--- src/rtl/keypad_pkg.sv ---
// keypad_pkg: shared types and helpers for the keypad front end.
//   state_e   - scan/debounce FSM states
//   KEY_STAR  - code for '*', KEY_HASH - code for '#'
//   keymap    - (row, active-low column pattern) -> key code
//   one_low   - true when exactly one column of a pattern is low
package keypad_pkg;

  typedef enum logic [1:0] {
    SCAN     = 2'd0,
    DEBOUNCE = 2'd1,
    HOLD     = 2'd2,
    RELEASE  = 2'd3
  } state_e;

  localparam logic [3:0] KEY_STAR = 4'hA;
  localparam logic [3:0] KEY_HASH = 4'hB;

  // Rows 0..2 carry digits 1..9; row 3 is '*', '0', '#'.
  function automatic logic [3:0] keymap(input logic [1:0] row, input logic [2:0] col_n);
    logic [1:0] col;
    col = (!col_n[0]) ? 2'd0 : ((!col_n[1]) ? 2'd1 : 2'd2);
    if (row == 2'd3) begin
      case (col)
        2'd0:    return KEY_STAR;
        2'd1:    return 4'd0;
        default: return KEY_HASH;
      endcase
    end
    return 4'(row) * 4'd3 + 4'(col) + 4'd1;
  endfunction

  function automatic logic one_low(input logic [2:0] col_n);
    return (col_n == 3'b110) || (col_n == 3'b101) || (col_n == 3'b011);
  endfunction

endpackage

--- src/rtl/keypad_col_sync.sv ---
// keypad_col_sync: two-flop synchroniser for the asynchronous column returns.
//   clk, rst  - clock, asynchronous active-high reset
//   col_in    - raw active-low column inputs
//   col_sync  - synchronised columns; idle (all-high) out of reset
module keypad_col_sync (
  input  logic       clk,
  input  logic       rst,
  input  logic [2:0] col_in,
  output logic [2:0] col_sync
);

  logic [2:0] meta_q, meta_d;
  logic [2:0] sync_q, sync_d;

  always_comb begin
    meta_d = col_in;
    sync_d = meta_q;
  end

  always_ff @(posedge clk or posedge rst) begin
    if (rst) begin
      meta_q <= 3'b111;
      sync_q <= 3'b111;
    end else begin
      meta_q <= meta_d;
      sync_q <= sync_d;
    end
  end

  assign col_sync = sync_q;

endmodule

--- src/rtl/keypad_scan.sv ---
// keypad_scan: 4x3 matrix keypad scanner with debounce and one-cycle key pulses.
//   clk, rst     - 1 kHz clock, asynchronous active-high reset
//   key_col      - active-low column returns (asynchronous)
//   key_row      - one-hot active-low row drive
//   digit        - last accepted key code (0-9, 'A' = '*', 'B' = '#')
//   digit_valid  - pulse: new digit accepted
//   set_pulse    - pulse: '*' accepted
//   clr_pulse    - pulse: '#' accepted
//   key_busy     - high whenever the FSM is outside SCAN
// Optional: define KEYPAD_REPEAT_EN for digit auto-repeat while held.
module keypad_scan
  import keypad_pkg::*;
#(
  parameter int unsigned ROW_DWELL    = 4,
  parameter int unsigned DEBOUNCE_MS  = 20,
  parameter int unsigned REPEAT_DELAY = 500,
  parameter int unsigned REPEAT_RATE  = 200
) (
  input  logic       clk,
  input  logic       rst,
  input  logic [2:0] key_col,
  output logic [3:0] key_row,
  output logic [3:0] digit,
  output logic       digit_valid,
  output logic       set_pulse,
  output logic       clr_pulse,
  output logic       key_busy
);

  localparam int unsigned MAX_DR  = (DEBOUNCE_MS > REPEAT_DELAY) ? DEBOUNCE_MS : REPEAT_DELAY;
  localparam int unsigned CNT_MAX = (MAX_DR > REPEAT_RATE) ? MAX_DR : REPEAT_RATE;
  localparam int unsigned CNT_W   = $clog2(CNT_MAX + 1);
  localparam int unsigned DWELL_W = $clog2(ROW_DWELL);

  localparam logic [DWELL_W-1:0] DWELL_LAST = DWELL_W'(ROW_DWELL - 1);
  localparam logic [CNT_W-1:0]   DEB_LAST   = CNT_W'(DEBOUNCE_MS - 1);

  logic [2:0] cs;

  keypad_col_sync u_sync (
    .clk      (clk),
    .rst      (rst),
    .col_in   (key_col),
    .col_sync (cs)
  );

  state_e             state_q, state_d;
  logic [1:0]         row_q, row_d;
  logic [DWELL_W-1:0] dwell_q, dwell_d;
  logic [CNT_W-1:0]   cnt_q, cnt_d;
  logic [2:0]         cap_q, cap_d;
  logic [3:0]         digit_q, digit_d;
  logic [3:0]         key_row_q, key_row_d;
  logic               dv_q, dv_d;
  logic               set_q, set_d;
  logic               clr_q, clr_d;
  logic               busy_q, busy_d;
  logic [3:0]         code_c;

`ifdef KEYPAD_REPEAT_EN
  localparam logic [CNT_W-1:0] REP_FIRST = CNT_W'(REPEAT_DELAY - 1);
  localparam logic [CNT_W-1:0] REP_NEXT  = CNT_W'(REPEAT_RATE - 1);
  // Set after the first repeat so later repeats use the shorter period.
  logic rep_armed_q, rep_armed_d;
`endif

  assign code_c = keymap(row_q, cap_q);

  // Next-state and registered-output logic.
  always_comb begin
    state_d = state_q;
    row_d   = row_q;
    dwell_d = dwell_q;
    cnt_d   = cnt_q;
    cap_d   = cap_q;
    digit_d = digit_q;
    dv_d    = 1'b0;
    set_d   = 1'b0;
    clr_d   = 1'b0;
`ifdef KEYPAD_REPEAT_EN
    rep_armed_d = rep_armed_q;
`endif

    case (state_q)
      SCAN: begin
        if (dwell_q == DWELL_LAST) begin
          if (one_low(cs)) begin
            // Row stays frozen so the same key keeps driving its column.
            cap_d   = cs;
            cnt_d   = '0;
            state_d = DEBOUNCE;
          end else begin
            row_d   = row_q + 2'd1;
            dwell_d = '0;
          end
        end else begin
          dwell_d = dwell_q + DWELL_W'(1);
        end
      end

      DEBOUNCE: begin
        if (cs != cap_q) begin
          state_d = SCAN;
          row_d   = 2'd0;
          dwell_d = '0;
        end else if (cnt_q == DEB_LAST) begin
          state_d = HOLD;
          cnt_d   = '0;
          digit_d = code_c;
          if (code_c == KEY_STAR)      set_d = 1'b1;
          else if (code_c == KEY_HASH) clr_d = 1'b1;
          else                         dv_d  = 1'b1;
`ifdef KEYPAD_REPEAT_EN
          rep_armed_d = 1'b0;
`endif
        end else begin
          cnt_d = cnt_q + CNT_W'(1);
        end
      end

      HOLD: begin
        if (cs == 3'b111) begin
          state_d = RELEASE;
          cnt_d   = '0;
        end else begin
`ifdef KEYPAD_REPEAT_EN
          if (digit_q < 4'd10) begin
            if ((!rep_armed_q && cnt_q == REP_FIRST) || (rep_armed_q && cnt_q == REP_NEXT)) begin
              dv_d        = 1'b1;
              cnt_d       = '0;
              rep_armed_d = 1'b1;
            end else begin
              cnt_d = cnt_q + CNT_W'(1);
            end
          end
`endif
        end
      end

      RELEASE: begin
        if (cs != 3'b111) begin
          state_d = HOLD;
          cnt_d   = '0;
`ifdef KEYPAD_REPEAT_EN
          rep_armed_d = 1'b0;
`endif
        end else if (cnt_q == DEB_LAST) begin
          state_d = SCAN;
          row_d   = 2'd0;
          dwell_d = '0;
        end else begin
          cnt_d = cnt_q + CNT_W'(1);
        end
      end

      default: state_d = SCAN;
    endcase

    key_row_d = ~(4'b0001 << row_d);
    busy_d    = (state_d != SCAN);
  end

  always_ff @(posedge clk or posedge rst) begin
    if (rst) begin
      state_q   <= SCAN;
      row_q     <= 2'd0;
      dwell_q   <= '0;
      cnt_q     <= '0;
      cap_q     <= 3'b111;
      digit_q   <= 4'd0;
      key_row_q <= 4'b1110;
      dv_q      <= 1'b0;
      set_q     <= 1'b0;
      clr_q     <= 1'b0;
      busy_q    <= 1'b0;
    end else begin
      state_q   <= state_d;
      row_q     <= row_d;
      dwell_q   <= dwell_d;
      cnt_q     <= cnt_d;
      cap_q     <= cap_d;
      digit_q   <= digit_d;
      key_row_q <= key_row_d;
      dv_q      <= dv_d;
      set_q     <= set_d;
      clr_q     <= clr_d;
      busy_q    <= busy_d;
    end
  end

`ifdef KEYPAD_REPEAT_EN
  always_ff @(posedge clk or posedge rst) begin
    if (rst) rep_armed_q <= 1'b0;
    else     rep_armed_q <= rep_armed_d;
  end
`endif

  assign key_row     = key_row_q;
  assign digit       = digit_q;
  assign digit_valid = dv_q;
  assign set_pulse   = set_q;
  assign clr_pulse   = clr_q;
  assign key_busy    = busy_q;

endmodule

--- config.mk ---
export PLATFORM = asap7
export DESIGN_NAME = keypad_scan
export DESIGN_NICKNAME = d
export VERILOG_FILES = /design/src/rtl/keypad_pkg.sv /design/src/rtl/keypad_col_sync.sv /design/src/rtl/keypad_scan.sv
export SDC_FILE = /design/constraint.sdc
export NUM_CORES = 1
export LEC_CHECK = 0
export BUFFER_PORTS_ARGS = -buffer_cell BUFx2_ASAP7_75t_R
export CORE_MARGIN = 1
export CORE_UTILIZATION = 35
export CORNER = BC
export DETAILED_ROUTE_END_ITERATION = 8
export PLACE_DENSITY_LB_ADDON = 0.15
export SYNTH_ARGS = -nofsm -noshare
export SYNTH_HDL_FRONTEND = slang
export SYNTH_HIERARCHICAL = 1
export SYNTH_MINIMUM_KEEP_SIZE = 0
export SYNTH_SLANG_ARGS = --single-unit
--- constraint.sdc ---
# times in ps, capacitances in fF
create_clock -name clk -period 440 [get_ports clk]
set_clock_uncertainty 15 [all_clocks]
set_input_delay 110 -clock clk [delete_from_list [all_inputs] [get_ports clk]]
set_output_delay 110 -clock clk [all_outputs]
set_load 3 [all_outputs]
==> impl_metrics.env, run 1 <==
export IMPL_postPlaceCellArea_um2=33.1
export IMPL_path_class="reg2out"
export IMPL_critPathMaxFanout=2
export IMPL_finalCriticalPeriod_ps=237
export IMPL_timing_final_crit_share=0.540
export IMPL_path_clk_slew_ps=24
export IMPL_dr_pass1_iters=4
export IMPL_pin_count=17
export IMPL_place_ws_ps=210
export IMPL_insertion_delay_ps=38
export IMPL_drive_gt1_frac=0.290
export IMPL_p_leak_nw=15.7
export IMPL_wl_m3_um=218
export IMPL_synth_flop_cell="DFFASRHQNx1"
export IMPL_ys_seq_area_frac=0.474
export IMPL_synth_comb_area_leader="simple AND/OR/NAND/NOR gates"
export IMPL_wl_per_cell_um=1.40
export IMPL_nFillCells=404
export IMPL_tns_ps=0
export IMPL_timing_worst_slew_pin_value_ps=144
export IMPL_die_width_um=11.1
export IMPL_setup_viol=0
export IMPL_fin_nets=260
export IMPL_outcome="finished, final reports clean"
export IMPL_synth_adder_area_share=0
export IMPL_area_delta_synth_final_pct=17.2
export IMPL_worstPathRequired_ps=315
export IMPL_htreeDepth=2
export IMPL_cts_setup_buffers=0
export IMPL_synth_common_cells="DFFASRHQNx1 (36), INVx1 (35), AND3x1 (14)"
export IMPL_detailed_place_hpwl_um=343
export IMPL_wirelength_um=450
export IMPL_fin_hold_ws_ps=20.1
export IMPL_rsz0062_at_grt="false"
export IMPL_max_stage_delay_ps=49
export IMPL_worst_slack_ps=203
export IMPL_maxCapViolations=0
export IMPL_synth_simple_gate_area_frac=0.220
export IMPL_finalHoldViolCount=0
export IMPL_cts_sinks=36
export IMPL_start_kind="register"
export IMPL_vias=1881
export IMPL_peakVddDrop_mv=2.36
export IMPL_yosysWarningCount=33
export IMPL_diodes=0
export IMPL_utilization=0.420
export IMPL_grt_first_pass_wirelength_um=778
export IMPL_max_freq_mhz=4210
export IMPL_grt_total_usage=0.0487
export IMPL_drc_errors=0
export IMPL_cts_buffers=5
export IMPL_core_um2=80.4
export IMPL_cts_resized=0
export IMPL_synth_top_area_share=0.474
export IMPL_postRouteAntennaNets=0
export IMPL_start_util=0.358
export IMPL_tritoncts="built"
export IMPL_wl_m4_um=25
export IMPL_portBuffers=16
export IMPL_root_buffer="BUFx2"
export IMPL_drt_m2_wl_um=193
export IMPL_path_buf_inv=2
export IMPL_cp_cell_sequence="INVx1 > BUFx2"
export IMPL_maxSlewViolCount=0
export IMPL_cts_buffer_depth=2
export IMPL_max_slew_margin=0.551
export IMPL_die_area_um2=122
export IMPL_synth_area_um2=28.8
export IMPL_crit_family="flip-flops"
export IMPL_grt_max_degree=21
export IMPL_design_area_um2=33.7
export IMPL_arrival_ps=112
export IMPL_ys_ff_latch=36
export IMPL_synthXorXnorAreaFrac=0.0223
export IMPL_synth_area_leaders="DFFASRHQNx1 (47%), INVx1 (5.3%), AND3x1 (4.3%), AO21x1 (4.0%), NAND2x1 (3.6%)"
export IMPL_holdCritPathClass="reg2reg"
export IMPL_ys_async_sr_fraction=1.00
export IMPL_critPathSlowestCell="DFFASRHQNx1"
export IMPL_synth_most_common_cell="DFFASRHQNx1"
export IMPL_place_gp_congestion=0.512
export IMPL_vias_per_cell=5.86
export IMPL_syn_instance_count=201
export IMPL_yosysTopAreaCell="DFFASRHQNx1"
export IMPL_synth_compound_area_frac=0.194
export IMPL_synth_area_per_cell_um2=0.143
export IMPL_cp_end_kind="output port"
export IMPL_yosysUniqueCellTypes=38
export IMPL_grt_pass1_vias=1707
export IMPL_grt_overflow_total=0
export IMPL_drt_initial_drc_count=86
export IMPL_rows=33
export IMPL_hold_buffers=0
export IMPL_powerDensity_mw_per_mm2=12500
export IMPL_fp_dieH_um=11.1
==> sequential cells by signal, summed over array words and instances, names as in the netlist <==
register	cells
cap_q	3
clr_pulse	1
cnt_q	9
digit	4
digit_valid	1
dwell_q	2
key_busy	1
key_row	4
row_q	2
set_pulse	1
state_q	2
u_sync/col_sync	3
u_sync/meta_q	3
==> final timing paths <==
check / slack, ps / cells after the start / from / end
worst max-delay path: 203 / 2 / digit[0] / digit[0]
worst min-delay path: 20 / 1 / u_sync/meta_q[2] / u_sync/col_sync[2]
worst max register to register: 221 / 5 / cap_q[1] / cnt_q[8]
worst min register to register: 20 / 1 / u_sync/meta_q[2] / u_sync/col_sync[2]
max in group asynchronous: 255 / 3 / rst / dwell_q[1]
min in group asynchronous: 56 / 2 / rst / u_sync/meta_q[0]
==> cell usage in the layout (no fill, tap or decap), types with 6 or more instances in the layout <==
master and n:
OR3x1 6, AND3x1 14, AO21x1 13, INVx3 8, BUFx2 22, OA21x2 10, DFFASRHQNx1 36, INVx1 35
AND2x2 7, NAND2x1 12, TIEHIx1 36, AO221x1 6
==> logic make-up (layout without fill, tap and decap cells) <==
kind of cell | Yosys count | in the layout
AND/OR/NAND/NOR | 65 | 65
AO/OA/AOI/OAI | 47 | 47
buffers and inverters | 47 | 67
flip-flops | 36 | 36
XOR/XNOR | 4 | 4
other | 2 | 36
==> per-layer routing <==
layer  track usage  share of wire  up-vias
M1               -              -      752
M2           0.116           0.43     1054
M3          0.0930           0.48       63
M4          0.0145          0.056       12
M5          0.0160          0.029        0
M6               0              0        0
M7               0              0        -
==> stage by stage <==
| stage | power (W) | std cells |
|---|---|---|
| after floorplan | 0.000331 | 235 |
| after global placement | 0.000353 | 314 |
| after detailed placement | 0.000353 | 314 |
| after CTS | 0.000425 | 321 |
| after global routing | 0.000439 | 321 |
| final | 0.000420 | 321 |
==> cell type report <==
type / instances / area (µm²) / area share
inverter: 43 / 2.11 / 0.0627
clock buffer: 7 / 0.671 / 0.0199
tie: 36 / 1.57 / 0.0467
multi-input combinational: 116 / 12.5 / 0.372
sequential: 36 / 13.6 / 0.405
timing repair buffer: 17 / 1.25 / 0.0372
tap: 66 / 1.92 / 0.0571
==> power breakdown <==
group	total, W	switching (W)	internal (W)	leakage [nW]
Clock	0.0000722	0.0000387	0.0000335	0.489
Sequential	0.000165	0.0000335	0.000131	3.97
Combinational	0.000183	0.0000944	0.0000891	11.3
Total	0.000420	0.000167	0.000254	15.7
Power figures use the tool's default switching activity.
==> run 2, diff against run 1 <==
Settings changed: ABC_AREA set to 1.
Clock period 440 ps to 210 ps, I/O delays scaled along.
==> run 2 against run 1 <==
Global-route usage up 0.33 points. Utilization is 4.7 points higher. Clock-buffer cell count increased by 1. Critical endpoint is now cnt_q[6]. Worst hold slack worse by 13 ps.
==> impl_metrics.env, run 2 <==
export IMPL_fp_dieH_um=12.0
export IMPL_synth_area_leaders="DFFASRHQNx1 (39%), OAI21x1 (8.0%), NAND2x2 (6.7%), NOR2x1 (6.0%), NAND2x1 (5.5%)"
export IMPL_nFillCells=526
export IMPL_fin_nets=359
export IMPL_maxCapViolations=0
export IMPL_timing_worst_slew_pin_value_ps=50.7
export IMPL_rsz0062_at_grt="true"
export IMPL_powerDensity_mw_per_mm2=24800
export IMPL_grt_overflow_total=0
export IMPL_vias=2188
export IMPL_cts_sinks=36
export IMPL_diodes=0
export IMPL_tritoncts="built"
export IMPL_finalCriticalPeriod_ps=209
export IMPL_outcome="finished, final reports clean"
export IMPL_synth_area_um2=34.9
export IMPL_cp_cell_sequence="INVx3 > NAND2x2 > NOR2x2 > INVx2 > NAND2x1 > NAND2x1 > NOR2x2 > NAND2x2 > BUFx6f > NAND2x2 > OAI21x1"
export IMPL_holdCritPathClass="in2reg"
export IMPL_maxSlewViolCount=0
export IMPL_cp_end_kind="register"
export IMPL_wl_per_cell_um=1.31
export IMPL_place_ws_ps=1.54
export IMPL_max_freq_mhz=4780
export IMPL_postRouteAntennaNets=0
export IMPL_wirelength_um=559
export IMPL_tns_ps=0
export IMPL_place_gp_congestion=0.533
export IMPL_yosysTopAreaCell="DFFASRHQNx1"
export IMPL_rows=36
export IMPL_path_clk_slew_ps=24
export IMPL_die_area_um2=144
export IMPL_path_common_cell="NAND2x2"
export IMPL_syn_instance_count=248
export IMPL_vias_per_cell=5.12
export IMPL_synth_area_per_cell_um2=0.141
export IMPL_start_kind="register"
export IMPL_drt_m2_wl_um=233
export IMPL_drc_errors=0
export IMPL_max_stage_delay_ps=48
export IMPL_synth_flop_cell="DFFASRHQNx1"
export IMPL_worstPathRequired_ps=221
export IMPL_peakVddDrop_mv=7.99
export IMPL_largest_register_ffs=9
export IMPL_worst_slack_ps=0.917
export IMPL_finalHoldViolCount=0
export IMPL_cts_buffers=5
export IMPL_wl_m4_um=30
export IMPL_timing_final_crit_share=0.996
export IMPL_dr_pass1_iters=2
export IMPL_root_buffer="BUFx2"
export IMPL_ys_seq_area_frac=0.391
export IMPL_yosysUniqueCellTypes=28
export IMPL_cts_buffer_depth=2
export IMPL_core_um2=96.6
export IMPL_area_delta_synth_final_pct=29.0
export IMPL_ys_ff_latch=36
export IMPL_grt_pass1_vias=2139
export IMPL_grt_first_pass_wirelength_um=995
export IMPL_top_register="cnt_q"
export IMPL_detailed_place_hpwl_um=458
export IMPL_critPathMaxFanout=5
export IMPL_grt_total_usage=0.0520
export IMPL_arrival_ps=220
export IMPL_drt_initial_drc_count=18
export IMPL_final_cell_mix="BUFx3 (42), DFFASRHQNx1 (36), TIEHIx1 (36)"
export IMPL_drive_gt1_frac=0.406
export IMPL_grt_max_degree=17
export IMPL_yosysWarningCount=33
export IMPL_path_class="reg2reg"
export IMPL_synth_common_cells="DFFASRHQNx1 (36), INVx1 (34), NOR2x1 (24), OAI21x1 (24), NAND2x1 (22)"
export IMPL_wl_m3_um=287
export IMPL_start_util=0.362
export IMPL_pin_count=17
export IMPL_final_common_cell="BUFx3"
export IMPL_critPathSlowestCell="DFFASRHQNx1"
export IMPL_portBuffers=16
export IMPL_insertion_delay_ps=38
export IMPL_htreeDepth=2
export IMPL_synth_top_area_share=0.391
export IMPL_ys_async_sr_fraction=1.00
export IMPL_die_width_um=12.0
export IMPL_max_slew_margin=0.841
export IMPL_synth_most_common_cell="DFFASRHQNx1"
export IMPL_p_leak_nw=25.9
export IMPL_setup_viol=0
## run 2: cell types whose count changed after synthesis, sizes merged, moves of 5 or more
| cell | change |
|---|---|
| OR3 | -8 |
| NOR2 | +26 |
| OAI21 | +22 |
| AOI21 | +11 |
| NAND3 | +9 |
| NAND2 | +26 |
| OA211 | -5 |
| OA21 | -5 |
| AO221 | -7 |
| INV | +8 |
| AND3 | -12 |
## run 2: path summary, 6_finish.rpt
check / start / endpoint / slack, ps / cells after the start
max in group asynchronous: rst / cap_q[0] / 105 / 4
min in group asynchronous: rst / u_sync/meta_q[2] / 9 / 3
setup / recovery: u_sync/col_sync[0] / cnt_q[6] / 0.9 / 11
setup reg to reg: u_sync/col_sync[0] / cnt_q[6] / 0.9 / 11
hold / removal: key_col[0] / u_sync/meta_q[0] / 7 / 2
hold reg to reg: u_sync/meta_q[2] / u_sync/col_sync[2] / 20 / 1
## run 2: final cells by class
| cell class | count | area (µm²) | area share |
|---|---|---|---|
| repair buffers | 70 | 6.30 | 0.140 |
| clock buffers | 8 | 0.685 | 0.0152 |
| flip-flops and latches | 36 | 13.6 | 0.303 |
| multi-input cells | 154 | 18.1 | 0.402 |
| inverters | 51 | 2.64 | 0.0586 |
| tie cells | 36 | 1.57 | 0.0350 |
| well taps | 72 | 2.10 | 0.0466 |
## run 2: per-layer routing
| metal | global-route usage | share of wire |
|---|---|---|
| M2 | 0.121 | 0.42 |
| M3 | 0.104 | 0.51 |
| M4 | 0.0171 | 0.054 |
| M5 | 0.0115 | 0.013 |
| M6 | 0 | 0 |
| M7 | 0 | 0 |
## run 2: report_power, final
part           internal (W)  switching, W  leakage [nW]
clock network     0.0000655     0.0000855         0.457
registers          0.000268     0.0000438          3.93
logic              0.000296      0.000358          21.6
total              0.000630      0.000488          25.9
## run 2: critical path: cells and delay by family, from the launching register on
| family | cells | cell delay, ps |
|---|---|---|
| simple gates | 7 | 86 |
| compound gates | 1 | 6 |
| flops | 1 | 48 |
| buf+inv | 3 | 39 |
## run 2: logic make-up after synthesis
family / share of synthesized area
xor+xnor: 0.0322
simple gates: 0.316
flops: 0.391
compound gates: 0.165
other cells: 0.00251
buf+inv: 0.0935
## run 2: timing repair
item                                    4_1_cts  5_1_grt
endpoints found under the setup margin       11       20
endpoints found under the hold margin         9        0
gates resized for setup                       0        4
pin swaps                                     5        9
hold buffers                                  4        0
setup buffers                                 4        5
## run 2: per-stage QoR
stage	utilization	cell area [µm²]	instances	hold slack [ps]	power, W
2_1_floorplan	-	36.4	282	19.3	0.000804
3_3_place_gp	0.446	43.0	406	19.5	0.000951
3_5_place_dp	0.446	43.0	406	19.7	0.000951
4_1_cts	0.459	44.4	422	5.80	0.00111
5_1_grt	0.466	45.0	427	4.04	0.00116
6_report	0.466	45.0	427	7.01	0.00112
==> run 3, diff against run 2 <==
Settings changed: CORE_ASPECT_RATIO set to 0.6, CORE_UTILIZATION 35 to 39.
==> run 3 against run 2 <==
The run now ends with setup timing unresolved. Sequential cell count stayed put. Worst hold slack worse by 2.0 ps. Maximum frequency shrank 1.5%. Highest routed layer unchanged. Die area fell by 7.7%. Largest power group unchanged.
==> impl_metrics.env, run 3 (synthesized netlist as in run 2, its figures left out) <==
export IMPL_outcome="finished, violations left"
export IMPL_violations="setup timing"
export IMPL_vias=2205
export IMPL_peakVddDrop_mv=5.00
export IMPL_critPathSlowestCell="DFFASRHQNx1"
export IMPL_p_leak_nw=25.7
export IMPL_rsz0062_at_grt="true"
export IMPL_start_kind="register"
export IMPL_grt_overflow_total=0
export IMPL_reg2reg_slack_ps=-2
export IMPL_rows=26
export IMPL_cts_buffers=5
export IMPL_final_common_cell="BUFx3"
export IMPL_tritoncts="built"
export IMPL_powerDensity_mw_per_mm2=25900
export IMPL_wirelength_um=580
export IMPL_htreeDepth=2
export IMPL_p_int_w=0.000646
export IMPL_max_slew_margin=0.706
export IMPL_top_register="cnt_q"
export IMPL_startpoint="u_sync/col_sync[0]"
export IMPL_core_um2=85.3
export IMPL_combPwrFrac=0.560
export IMPL_tns_ps=-8.89
export IMPL_portBuffers=16
export IMPL_vias_per_cell=5.47
export IMPL_wl_per_cell_um=1.44
export IMPL_area_delta_synth_final_pct=26.8
export IMPL_finalCriticalPeriod_ps=212
export IMPL_cp_depth=11
export IMPL_holdCritPathClass="in2reg"
export IMPL_dr_pass1_iters=3
export IMPL_diodes=0
export IMPL_p_switching_w=0.000503
export IMPL_cts_sinks=36
export IMPL_cp_end_kind="register"
export IMPL_final_cell_mix="BUFx3 (40), DFFASRHQNx1 (36), TIEHIx1 (36)"
export IMPL_setup_viol=7
export IMPL_fin_nets=355
export IMPL_finalHoldViolCount=0
export IMPL_timing_final_crit_share=1.01
export IMPL_p_clk_frac=0.165
export IMPL_path_class="reg2reg"
export IMPL_path_clk_slew_ps=17
export IMPL_root_buffer="BUFx4"
export IMPL_r2r_end="cnt_q[1]"
export IMPL_grt_total_usage=0.0589
export IMPL_worst_slack_ps=-2.26
export IMPL_pin_count=17
export IMPL_grt_pass1_vias=2019
export IMPL_r2r_start="u_sync/col_sync[0]"
export IMPL_maxCapViolations=0
export IMPL_fin_hold_ws_ps=4.97
export IMPL_timing_worst_slew_pin_value_ps=94.2
export IMPL_die_width_um=14.2
export IMPL_drive_gt1_frac=0.396
export IMPL_r2r_cells=11
export IMPL_maxSlewViolCount=0
export IMPL_insertion_delay_ps=43
export IMPL_place_gp_congestion=0.554
export IMPL_grt_first_pass_wirelength_um=967
export IMPL_worstPathRequired_ps=223
export IMPL_drc_errors=0
export IMPL_critPathMaxFanout=4
export IMPL_arrival_ps=226
export IMPL_cp_cell_sequence="INVx3 > NAND2x2 > NOR2x2 > INVx2 > NAND2x1 > NAND2x1 > NOR2x2 > NAND2x2 > BUFx6f > NAND2x2 > OAI21x1"
export IMPL_postRouteAntennaNets=0
export IMPL_cts_buffer_depth=2
export IMPL_path_buf_inv=3
export IMPL_die_area_um2=133
export IMPL_max_freq_mhz=4710
export IMPL_nFillCells=475
export IMPL_grt_max_degree=13
export IMPL_p_seq_frac=0.275
export IMPL_utilization=0.519
export IMPL_start_util=0.409
export IMPL_p_sw_frac=0.438
export IMPL_max_stage_delay_ps=46
export IMPL_drt_initial_drc_count=27
export IMPL_fp_dieH_um=9.33
export IMPL_critPathCapture="cnt_q[1]"
export IMPL_crit_family="simple AND/OR/NAND/NOR gates"
export IMPL_detailed_place_hpwl_um=473
export IMPL_largest_register_ffs=9
export IMPL_path_common_cell="NAND2x2"
[run 3: changes by cell type in the layout (fill, tap and decap cells not counted), moves of 2 or more]
cell / before / now
BUFx2: 27 / 20
BUFx3: 42 / 40
BUFx4: 0 / 5
INVx3: 8 / 10
INVx2: 9 / 7
BUFx6f: 8 / 6
[run 3: layout make-up]
cell class / count / area (µm²) / share of cell area
repair buffers: 66 / 5.83 / 0.132
flip-flops and latches: 36 / 13.6 / 0.308
clock inverters: 2 / 0.160 / 0.00362
multi-input cells: 154 / 18.2 / 0.410
tie cells: 36 / 1.57 / 0.0356
inverters: 51 / 2.64 / 0.0596
clock buffers: 6 / 0.744 / 0.0168
well taps: 52 / 1.52 / 0.0342
[run 3: layer usage]
| metal | up-vias | GRT usage | wire (µm) |
|---|---|---|---|
| M7 | - | 0 | 0 |
| M6 | 0 | 0 | 0 |
| M5 | 0 | 0.0141 | 9 |
| M4 | 10 | 0.0241 | 40 |
| M3 | 57 | 0.0932 | 236 |
| M2 | 1213 | 0.160 | 294 |
| M1 | 925 | - | - |
[run 3: power by group through the flow]
stage	clock [W]	combinational (W)	sequential, W
global route	0.000202	0.000672	0.000319
detailed placement	0	0.000618	0.000319
finish	0.000190	0.000643	0.000316
global placement	0	0.000615	0.000319
floorplan	0	0.000491	0.000313
CTS	0.000195	0.000629	0.000313
[run 3: worst min path at each step]
stage / cells after the start / from / endpoint
4_1_cts: 2 / key_col[2] / u_sync/meta_q[2]
2_1_floorplan: 1 / u_sync/meta_q[0] / u_sync/col_sync[0]
3_5_place_dp: 1 / u_sync/meta_q[2] / u_sync/col_sync[2]
6_report: 2 / key_col[2] / u_sync/meta_q[2]
3_3_place_gp: 1 / u_sync/meta_q[0] / u_sync/col_sync[0]
5_1_grt: 2 / key_col[2] / u_sync/meta_q[2]
[run 3: stage by stage]
stage	total power (W)	area [µm²]	setup slack (ps)	std cells
finish	0.00115	44.3	-2.26	403
CTS	0.00114	43.7	-0.828	399
global route	0.00119	44.3	-8.76	403
global placement	0.000934	42.2	1.15	385
detailed placement	0.000938	42.2	0.470	385
floorplan	0.000804	36.4	-5.44	282
[run 3: timing repair]
action,4_1_cts,5_1_grt
endpoints found under the setup margin,10,14
pin swaps,2,7
endpoints found under the hold margin,9,0
setup buffers,2,4
gates cloned,0,0
gates resized for setup,2,2
hold buffers,4,0
